File: config.mk
export PLATFORM = ihp-sg13g2
export DESIGN_NAME = motor_profile_ctrl
export DESIGN_NICKNAME = d
export VERILOG_FILES = /design/src/rtl/elevator_pkg.sv /design/src/rtl/motor_profile_ctrl_scale_ramp.sv /design/src/rtl/motor_profile_ctrl.sv
export SDC_FILE = /design/constraint.sdc
export NUM_CORES = 1
export LEC_CHECK = 0
export BUFFER_PORTS_ARGS = -buffer_cell sg13g2_buf_2
export CORE_ASPECT_RATIO = 1.5
export CORE_MARGIN = 20
export CORE_UTILIZATION = 40
export CTS_CLUSTER_DIAMETER = 40
export CTS_CLUSTER_SIZE = 7
export DETAILED_ROUTE_END_ITERATION = 8
export PLACE_DENSITY = 0.61
export SKIP_LAST_GASP = 1
export SLEW_MARGIN = 10
export SYNTH_ARGS = -nofsm -noshare
export SYNTH_HDL_FRONTEND = slang
export SYNTH_SLANG_ARGS = --single-unit
File: constraint.sdc
create_clock -name CCLK -period 2.7 [get_ports CCLK]
set_input_delay 0.54 -clock CCLK [delete_from_list [all_inputs] [get_ports CCLK]]
set_output_delay 0.54 -clock CCLK [all_outputs]
set_load 0.01 [all_outputs]
File: src/rtl/elevator_pkg.sv
// ---------------------------------------------------------------------------
// elevator_pkg : shared state encoding and default drive scale constants
// Revision     : 1.0
// ---------------------------------------------------------------------------
`default_nettype none

package elevator_pkg;

  localparam logic [2:0] IDLE   = 3'd0;
  localparam logic [2:0] ACCEL  = 3'd1;
  localparam logic [2:0] CRUISE = 3'd2;
  localparam logic [2:0] DECEL  = 3'd3;
  localparam logic [2:0] DONE   = 3'd4;

  typedef enum logic [2:0] {
    ST_IDLE   = IDLE,
    ST_ACCEL  = ACCEL,
    ST_CRUISE = CRUISE,
    ST_DECEL  = DECEL,
    ST_DONE   = DONE
  } motor_state_e;

  localparam logic [31:0] DEF_SCALE_SLOW  = 32'd2_500_000;
  localparam logic [31:0] DEF_SCALE_FAST  = 32'd250_000;
  localparam logic [31:0] DEF_SCALE_DELTA = 32'd250_000;
  localparam int          DEF_RAMP_STEPS  = 8;

endpackage

`default_nettype wire

File: src/rtl/motor_profile_ctrl_scale_ramp.sv
// ---------------------------------------------------------------------------
// scale_ramp : one ramp level of divider scale, clamped to [FAST, SLOW]
// Revision   : 1.0
// ---------------------------------------------------------------------------
`default_nettype none

module scale_ramp #(
  parameter logic [31:0] SCALE_SLOW  = 32'd2_500_000,
  parameter logic [31:0] SCALE_FAST  = 32'd250_000,
  parameter logic [31:0] SCALE_DELTA = 32'd250_000
) (
  input  logic        up,
  input  logic        down,
  input  logic [31:0] cur,
  output logic [31:0] nxt
);

  logic [31:0] room_dn;
  logic [31:0] room_up;

  // Headroom to each clamp is measured first so neither add nor subtract can wrap.
  always_comb begin
    room_dn = (cur > SCALE_FAST) ? (cur - SCALE_FAST) : 32'd0;
    room_up = (cur < SCALE_SLOW) ? (SCALE_SLOW - cur) : 32'd0;
    nxt     = cur;
    if (down) begin
      nxt = (room_dn > SCALE_DELTA) ? (cur - SCALE_DELTA) : SCALE_FAST;
    end else if (up) begin
      nxt = (room_up > SCALE_DELTA) ? (cur + SCALE_DELTA) : SCALE_SLOW;
    end
  end

endmodule

`default_nettype wire

File: src/rtl/motor_profile_ctrl.sv
// ---------------------------------------------------------------------------
// motor_profile_ctrl : trapezoidal step-rate sequencer for the cab drive
// Revision           : 1.0
// ---------------------------------------------------------------------------
`default_nettype none

module motor_profile_ctrl
  import elevator_pkg::*;
#(
  parameter logic [31:0] SCALE_SLOW  = DEF_SCALE_SLOW,
  parameter logic [31:0] SCALE_FAST  = DEF_SCALE_FAST,
  parameter logic [31:0] SCALE_DELTA = DEF_SCALE_DELTA,
  parameter int          RAMP_STEPS  = DEF_RAMP_STEPS
) (
  input  logic        CCLK,
  input  logic        rst,
  input  logic        start,
  input  logic [15:0] dist_steps,
  input  logic        abort,
  input  logic        step_edge,
  output logic [31:0] clk_scale,
  output logic        motor_en,
  output logic        busy,
  output logic        done,
  output logic        aborted,
  output logic [2:0]  state
);

  localparam int            RW        = (RAMP_STEPS > 1) ? $clog2(RAMP_STEPS) : 1;
  localparam logic [RW-1:0] RAMP_LAST = RW'(RAMP_STEPS - 1);

  motor_state_e  state_q;
  logic [15:0]   remaining_q;
  logic [15:0]   accel_q;
  logic [RW-1:0] ramp_cnt_q;
  logic [31:0]   clk_scale_q;
  logic          motor_en_q;
  logic          busy_q;
  logic          done_q;
  logic          aborted_q;

  logic [15:0]   rem_d;
  logic [15:0]   accel_d;
  logic [15:0]   accel_cmp;
  logic          ramp_wrap;
  logic [31:0]   ramp_scale;

  assign rem_d     = remaining_q - 16'd1;
  assign accel_d   = (&accel_q) ? accel_q : (accel_q + 16'd1);
  assign accel_cmp = (state_q == ST_ACCEL) ? accel_d : accel_q;
  assign ramp_wrap = (ramp_cnt_q == RAMP_LAST);

  scale_ramp #(
    .SCALE_SLOW (SCALE_SLOW),
    .SCALE_FAST (SCALE_FAST),
    .SCALE_DELTA(SCALE_DELTA)
  ) u_scale_ramp (
    .up  (state_q == ST_DECEL),
    .down(state_q == ST_ACCEL),
    .cur (clk_scale_q),
    .nxt (ramp_scale)
  );

  always_ff @(posedge CCLK) begin
    if (rst) begin
      state_q     <= ST_IDLE;
      remaining_q <= '0;
      accel_q     <= '0;
      ramp_cnt_q  <= '0;
      clk_scale_q <= SCALE_SLOW;
      motor_en_q  <= 1'b0;
      busy_q      <= 1'b0;
      done_q      <= 1'b0;
      aborted_q   <= 1'b0;
    end else begin
      done_q    <= 1'b0;
      aborted_q <= 1'b0;
      if (abort && (state_q != ST_IDLE)) begin
        state_q     <= ST_IDLE;
        clk_scale_q <= SCALE_SLOW;
        motor_en_q  <= 1'b0;
        busy_q      <= 1'b0;
        aborted_q   <= 1'b1;
      end else begin
        case (state_q)
          ST_IDLE: begin
            if (start && !abort) begin
              busy_q <= 1'b1;
              if (dist_steps != 16'd0) begin
                state_q     <= ST_ACCEL;
                remaining_q <= dist_steps;
                accel_q     <= '0;
                ramp_cnt_q  <= '0;
                motor_en_q  <= 1'b1;
              end else begin
                state_q <= ST_DONE;
                done_q  <= 1'b1;
              end
            end
          end
          ST_DONE: begin
            state_q     <= ST_IDLE;
            busy_q      <= 1'b0;
            motor_en_q  <= 1'b0;
            clk_scale_q <= SCALE_SLOW;
          end
          default: begin
            if (step_edge) begin
              remaining_q <= rem_d;
              if (rem_d == 16'd0) begin
                state_q     <= ST_DONE;
                done_q      <= 1'b1;
                motor_en_q  <= 1'b0;
                clk_scale_q <= SCALE_SLOW;
              end else begin
                ramp_cnt_q <= ramp_wrap ? '0 : (ramp_cnt_q + RW'(1));
                if (state_q == ST_ACCEL) begin
                  accel_q <= accel_d;
                  if (ramp_wrap) begin
                    clk_scale_q <= ramp_scale;
                    if (ramp_scale == SCALE_FAST) state_q <= ST_CRUISE;
                  end
                end
                if ((state_q == ST_DECEL) && ramp_wrap) clk_scale_q <= ramp_scale;
                // Later assignment wins: braking point overrides the cruise entry.
                if ((state_q != ST_DECEL) && (rem_d <= accel_cmp)) begin
                  state_q    <= ST_DECEL;
                  ramp_cnt_q <= '0;
                end
              end
            end
          end
        endcase
      end
    end
  end

  assign clk_scale = clk_scale_q;
  assign motor_en  = motor_en_q;
  assign busy      = busy_q;
  assign done      = done_q;
  assign aborted   = aborted_q;
  assign state     = state_q;

endmodule

`default_nettype wire

==> results of run 1 <==
==> registers in the layout, summed over array words and instances, names as in the netlist, 3 cells and up <==
| signal | flops |
|---|---|
| remaining_q | 16 |
| state | 3 |
| accel_q | 16 |
| ramp_cnt_q | 3 |
| clk_scale | 32 |
==> cells by family after synthesis <==
logic type,Yosys count,synth area share (%)
xor gates and xnor gates,28,3.11
and+or+nand+nor,480,34.1
buffers and inverters,171,9.80
AOI/OAI and AO/OA,303,24.0
muxes,8,1.11
DFF,74,27.7
other,1,0.0555
==> synthesized netlist by cell type, types with 23 or more instances <==
cell type / number
o21ai_1: 106
and2_1: 28
nand2_1: 88
a21oi_1: 87
nand4_1: 23
dfrbpq_1: 74
buf_1: 90
a22oi_1: 45
nor2_1: 112
nand3_1: 40
inv_1: 50
a221oi_1: 39
nor3_1: 52
buf_2: 24
==> worst max-delay path: cells and delay by family, from the launching register on <==
| family | cells | cell delay [ps] |
|---|---|---|
| and+or+nand+nor | 7 | 1400 |
| AOI/OAI and AO/OA | 3 | 500 |
| DFF | 1 | 230 |
| xor gates and xnor gates | 1 | 180 |
| buffers and inverters | 1 | 70 |
==> per-layer routing <==
layer | up-vias | routed length [µm]
Metal5 | - | 5
Metal4 | 4 | 3130
Metal3 | 391 | 13300
Metal2 | 3995 | 18500
Metal1 | 4146 | -
==> path summary, 6_finish.rpt <==
check	end	slack (ps)
worst max-delay path	state[2]$_SDFFE_PP0P_	170
worst min register to register	motor_en$_SDFFE_PP0P_	290
worst max register to register	state[2]$_SDFFE_PP0P_	170
worst min-delay path	motor_en$_SDFFE_PP0P_	290
==> layout make-up <==
class / instances / area [µm²]
flip-flops and latches: 74 / 3630
clock buffers: 17 / 749
multi-input cells: 819 / 8200
fillers: 2070 / 16700
clock inverters: 6 / 32.7
tie cells: 74 / 537
repair buffers: 207 / 1630
inverters: 50 / 272
==> report_power, final <==
| part | internal, mW | switching, mW |
|---|---|---|
| clock network | 0.894 | 0.420 |
| logic | 0.917 | 1.64 |
| registers | 1.62 | 0.110 |
| total | 3.43 | 2.17 |
==> what timing repair did <==
action / 4_1_cts / 5_1_grt
resized for setup: 1 / 5
cloned: 0 / 0
endpoints found under the hold margin: 0 / 0
setup endpoints to repair: 6 / 6
setup buffers: 2 / 15
pin swaps: 1 / 11
==> results.json, run 1 <==
{
  "run_status": "finished with violations",
  "violations": "max-fanout violations",
  "num-nets-final": 1264,
  "htree_levels": 4,
  "timing_worst_slew_pin_value_ps": 555,
  "cts_buffer_depth": 2,
  "final_cell_mix": "buf_1, nor2_1, o21ai_1, nand2_1, a21oi_1",
  "cts_tree": "done",
  "yosys_most_used_dff": "dfrbpq_1",
  "period_minus_slack_ps": 2530,
  "rsz0062_at_grt": "false",
  "grt_pass1_wl_mm": 53.5,
  "holdWs_ps": 292,
  "hpwlAfterDp_mm": 27.9,
  "synth_warnings": 1,
  "grtUsageTotal_pct": 9.48,
  "power.total_mw": 5.60,
  "grt_overflow": 0,
  "syn_inst": 1065,
  "power.density_mw_per_mm2": 372,
  "crit_chain": "or4_1 -> or4_1 -> or3_1 -> a21oi_1 -> xnor2_1 -> nand4_1 -> a221oi_1 -> nand3b_1 -> inv_1 -> nand4_1 -> and2_1 -> a221oi_1",
  "netlist_area_mm2": 0.0131,
  "num_io_pins": 60,
  "synth_top_area_share_pct": 27.7,
  "min_from": "motor_en$_SDFFE_PP0P_",
  "finalSetupViolCount": 0,
  "critPathLaunch": "clk_scale[19]$_SDFFE_PP0P_",
  "grt.metal3_usage_pct": 12.5,
  "path_clk_slew_ps": 30,
  "placed_cell_area_mm2": 0.0141,
  "cpMaxStageDelayCell": "nand4_1",
  "vdd_drop_max_mv": 6.15,
  "synth.distinct_cells": 34,
  "reg2reg_from": "clk_scale[19]$_SDFFE_PP0P_",
  "slew_headroom_pct": 77.9,
  "fin_crit_sh_pct": 93.7,
  "nWellTaps": 0,
  "hold_buffers": 0,
  "ant_nets": 0,
  "required_ps": 2860,
  "timing.fmax_mhz": 395,
  "finalInstanceArea_mm2": 0.0150,
  "dieHeight_um": 261,
  "cts_made_buffers": 17,
  "fin_cells": 1247,
  "cp_data_arrival_time_ps": 2690,
  "drive_above_1_share_pct": 8.50,
  "gp_congestion": 0.512,
  "port_buffers": 59,
  "dp_worst_setup_slack_ps": -142,
  "leakage_nw": 1080,
  "remaining_drc_errors": 0,
  "vias": 8536,
  "slew_violations": 0,
  "finClkSkew_ps": 6.11,
  "hold_depth": 2,
  "hp-class": "flip-flop to flip-flop",
  "metal2_usage_pct": 26.3,
  "synth_area_per_cell_um2": 12.3,
  "initial_core_util_pct": 41.2,
  "fanout_violations": 1,
  "path_max_fanout": 7,
  "viasPerCell": 6.85,
  "setup_tns_ps": 0,
  "synth_area_leaders": "dfrbpq_1, o21ai_1, nor2_1",
  "grt_pass1_vias": 7955,
  "dieArea_mm2": 0.0490,
  "fin_ws_ps": 169,
  "crit_path_end_kind": "flip-flop",
  "cpPeakStageDelay_ps": 310,
  "yosys.area.top_type": "dfrbpq_1",
  "antenna_found_initial": 0,
  "ys_seq_elements": 74,
  "cts_root_buffer": "buf_8",
  "startpoint_type": "flip-flop",
  "core_mm2": 0.0318,
  "clk_latency_ps": 300,
  "grtUsagemetal4_pct": 0.945,
  "hold_violations": 0,
  "grt_max_degree": 17,
  "crit_type": "flip-flop to flip-flop",
  "drv_cap": 0,
  "drt_pass1_iterations": 7,
  "routed_wl_mm": 34.9,
  "final_util_pct": 47.4,
  "fp-row-count": 57,
  "final_common_cell": "buf_1",
  "busiest_layer": "Metal2",
  "synth-seq-area-share_pct": 27.7,
  "n_antenna_cell": 0,
  "post_drt_wl_per_cell_um": 28.0,
  "drtIter0Drc": 622,
  "area_growth_pct": 15.1,
  "worst_r2r_path_depth": 12,
  "die_w_um": 188,
  "dp_cells": 1207,
  "numClockSinks": 74
}
Note: power is estimated with default switching activity, not from simulation.
==> inputs of run 2 (changes only) <==
CAP_MARGIN = 20   (was default)
CORE_UTILIZATION = 46   (was 40)
PLACE_DENSITY = 0.68   (was 0.61)
==> run 2 against run 1 <==
  * The run still ends with max-fanout violations unresolved
  * Worst hold slack got worse by 1.5 ps
  * Non-clock buffer count decreased by 10
  * Global-route usage increased by 0.55 points
  * Sequential power about the same
  * Combinational power about the same
  * Register-to-register slack improved by 30 ps
  * Via count increased by 0.18%
  * Critical endpoint unchanged
==> results.json, run 2 (synthesis results as in run 1) <==
{
  "p_switching_mw": 2.10,
  "largest_reg_flops": 32,
  "remaining_drc_errors": 0,
  "nFillCells": 1649,
  "fanout_violations": 1,
  "cts_buffer_depth": 2,
  "hold_violations": 0,
  "antenna_found_initial": 0,
  "crit_path_end_kind": "flip-flop",
  "startpoint_type": "flip-flop",
  "cpMaxStageDelayCell": "nand4_1",
  "path_common_cell": "a21oi_2",
  "cts_root_buffer": "buf_8",
  "finalInstanceArea_mm2": 0.0150,
  "path_clk_slew_ps": 30,
  "grt_overflow": 0,
  "port_buffers": 59,
  "final_common_cell": "buf_1",
  "final_cell_mix": "buf_1, nor2_1, o21ai_1, nand2_1, a21oi_1",
  "regArea_mm2": 0.00363,
  "gp_congestion": 0.589,
  "routed_wl_mm": 32.8,
  "timing_worst_slew_pin_value_ps": 431,
  "hp-class": "flip-flop to flip-flop",
  "clk_latency_ps": 300,
  "numClockSinks": 74,
  "vdd_drop_max_mv": 6.37,
  "power_frac_seq_pct": 30.9,
  "num_io_pins": 60,
  "dieArea_mm2": 0.0438,
  "hpwlAfterDp_mm": 26.2,
  "run_status": "finished with violations",
  "grtUsageTotal_pct": 10.0,
  "required_ps": 2850,
  "crit_chain": "buf_2 -> nand2_1 -> a21oi_2 -> a21oi_2 -> nor4_1 -> nand4_1 -> a21oi_2 -> or4_1 -> and4_1 -> nand4_1 -> buf_2 -> and2_1 -> a221oi_1",
  "num-nets-final": 1254,
  "die_w_um": 178,
  "placed_cell_area_mm2": 0.0141,
  "drt_pass1_iterations": 4,
  "setup_tns_ps": 0,
  "dieHeight_um": 246,
  "n_antenna_cell": 0,
  "viasPerCell": 6.91,
  "ant_nets": 0,
  "grt_max_degree": 17,
  "grt_pass1_wl_mm": 50.8,
  "hold_buffers": 0,
  "clockPowerShare_pct": 23.4,
  "core_mm2": 0.0275,
  "leakage_nw": 834,
  "cpPeakStageDelay_ps": 300,
  "p_int_mw": 3.45,
  "cts_made_buffers": 17,
  "htree_levels": 4,
  "timing.fmax_mhz": 400,
  "area_growth_pct": 15.0,
  "drive_above_1_share_pct": 9.30,
  "power.total_mw": 5.55,
  "cts_tree": "done",
  "cp_data_arrival_time_ps": 2650,
  "drv_cap": 0,
  "vias": 8551,
  "finalSetupViolCount": 0,
  "p_sw_share_pct": 37.9,
  "grt_pass1_vias": 7812,
  "violations": "max-fanout violations",
  "crit_type": "flip-flop to flip-flop",
  "multiInputGateArea_mm2": 0.00819,
  "fin_crit_sh_pct": 92.7,
  "initial_core_util_pct": 47.5,
  "finClkSkew_ps": 9.10,
  "period_minus_slack_ps": 2500,
  "drtIter0Drc": 682,
  "slew_violations": 0,
  "slew_headroom_pct": 82.8,
  "path_max_fanout": 8,
  "post_drt_wl_per_cell_um": 26.5,
  "fp-row-count": 53,
  "power.density_mw_per_mm2": 370,
  "nWellTaps": 0,
  "p_comb_share_pct": 45.7
}
==> run 2: cell count changes in the layout (fill, tap and decap cells not counted), sizes merged <==
| cell | before | now |
|---|---|---|
| buf | 224 | 214 |
==> run 2: layer usage <==
layer / wire length [µm] / GRT usage, % / up-vias
Metal5: 11 / 0 / -
Metal4: 3710 / 1.38 / 4
Metal3: 12200 / 13.0 / 491
Metal2: 16900 / 27.4 / 3933
Metal1: - / - / 4123
==> run 2: final timing paths <==
check | slack [ps] | end | depth (start not counted) | startpoint
setup / recovery | 200 | state[2]$_SDFFE_PP0P_ | 13 | clk_scale[7]$_SDFFE_PP1P_
hold / removal | 290 | motor_en$_SDFFE_PP0P_ | 2 | motor_en$_SDFFE_PP0P_
setup reg to reg | 200 | state[2]$_SDFFE_PP0P_ | 13 | clk_scale[7]$_SDFFE_PP1P_
hold reg to reg | 290 | motor_en$_SDFFE_PP0P_ | 2 | motor_en$_SDFFE_PP0P_
==> run 2: critical path, delay by kind of cell (launching register included) <==
kind / cells / cell delay [ps]
simple gates: 7 / 1210
compound gates: 4 / 590
buf+inv: 2 / 290
flops: 1 / 260
==> run 2: power by group through the flow <==
stage               clock, mW  combinational (mW)  sequential [mW]
floorplan                   0                1.87             1.67
global placement            0                2.42             1.73
detailed placement          0                2.43             1.73
CTS                      1.32                2.45             1.72
global route             1.36                2.83             1.73
finish                   1.30                2.54             1.72
==> run 2: layout make-up <==
class | count | area share [%]
Sequential cell | 74 | 24.1
Clock inverter | 6 | 0.217
Inverter | 50 | 1.81
Timing Repair Buffer | 197 | 10.8
Multi-Input combinational cell | 819 | 54.5
Clock buffer | 17 | 4.99
Tie cell | 74 | 3.57
==> run 2: repair_timing <==
action | 4_1_cts | 5_1_grt
endpoints found under the setup margin | 0 | 6
gates resized for setup | 0 | 11
setup buffers | 0 | 18
==> run 2: metrics by stage <==
step	instances	hold slack, ps	worst slack (ps)	util [%]
global route	1237	312	-3.42	54.6
finish	1237	290	198	54.6
floorplan	1138	288	505	-
detailed placement	1196	289	61.4	51.1
CTS	1219	297	26.5	54.0
global placement	1196	287	96.5	51.1
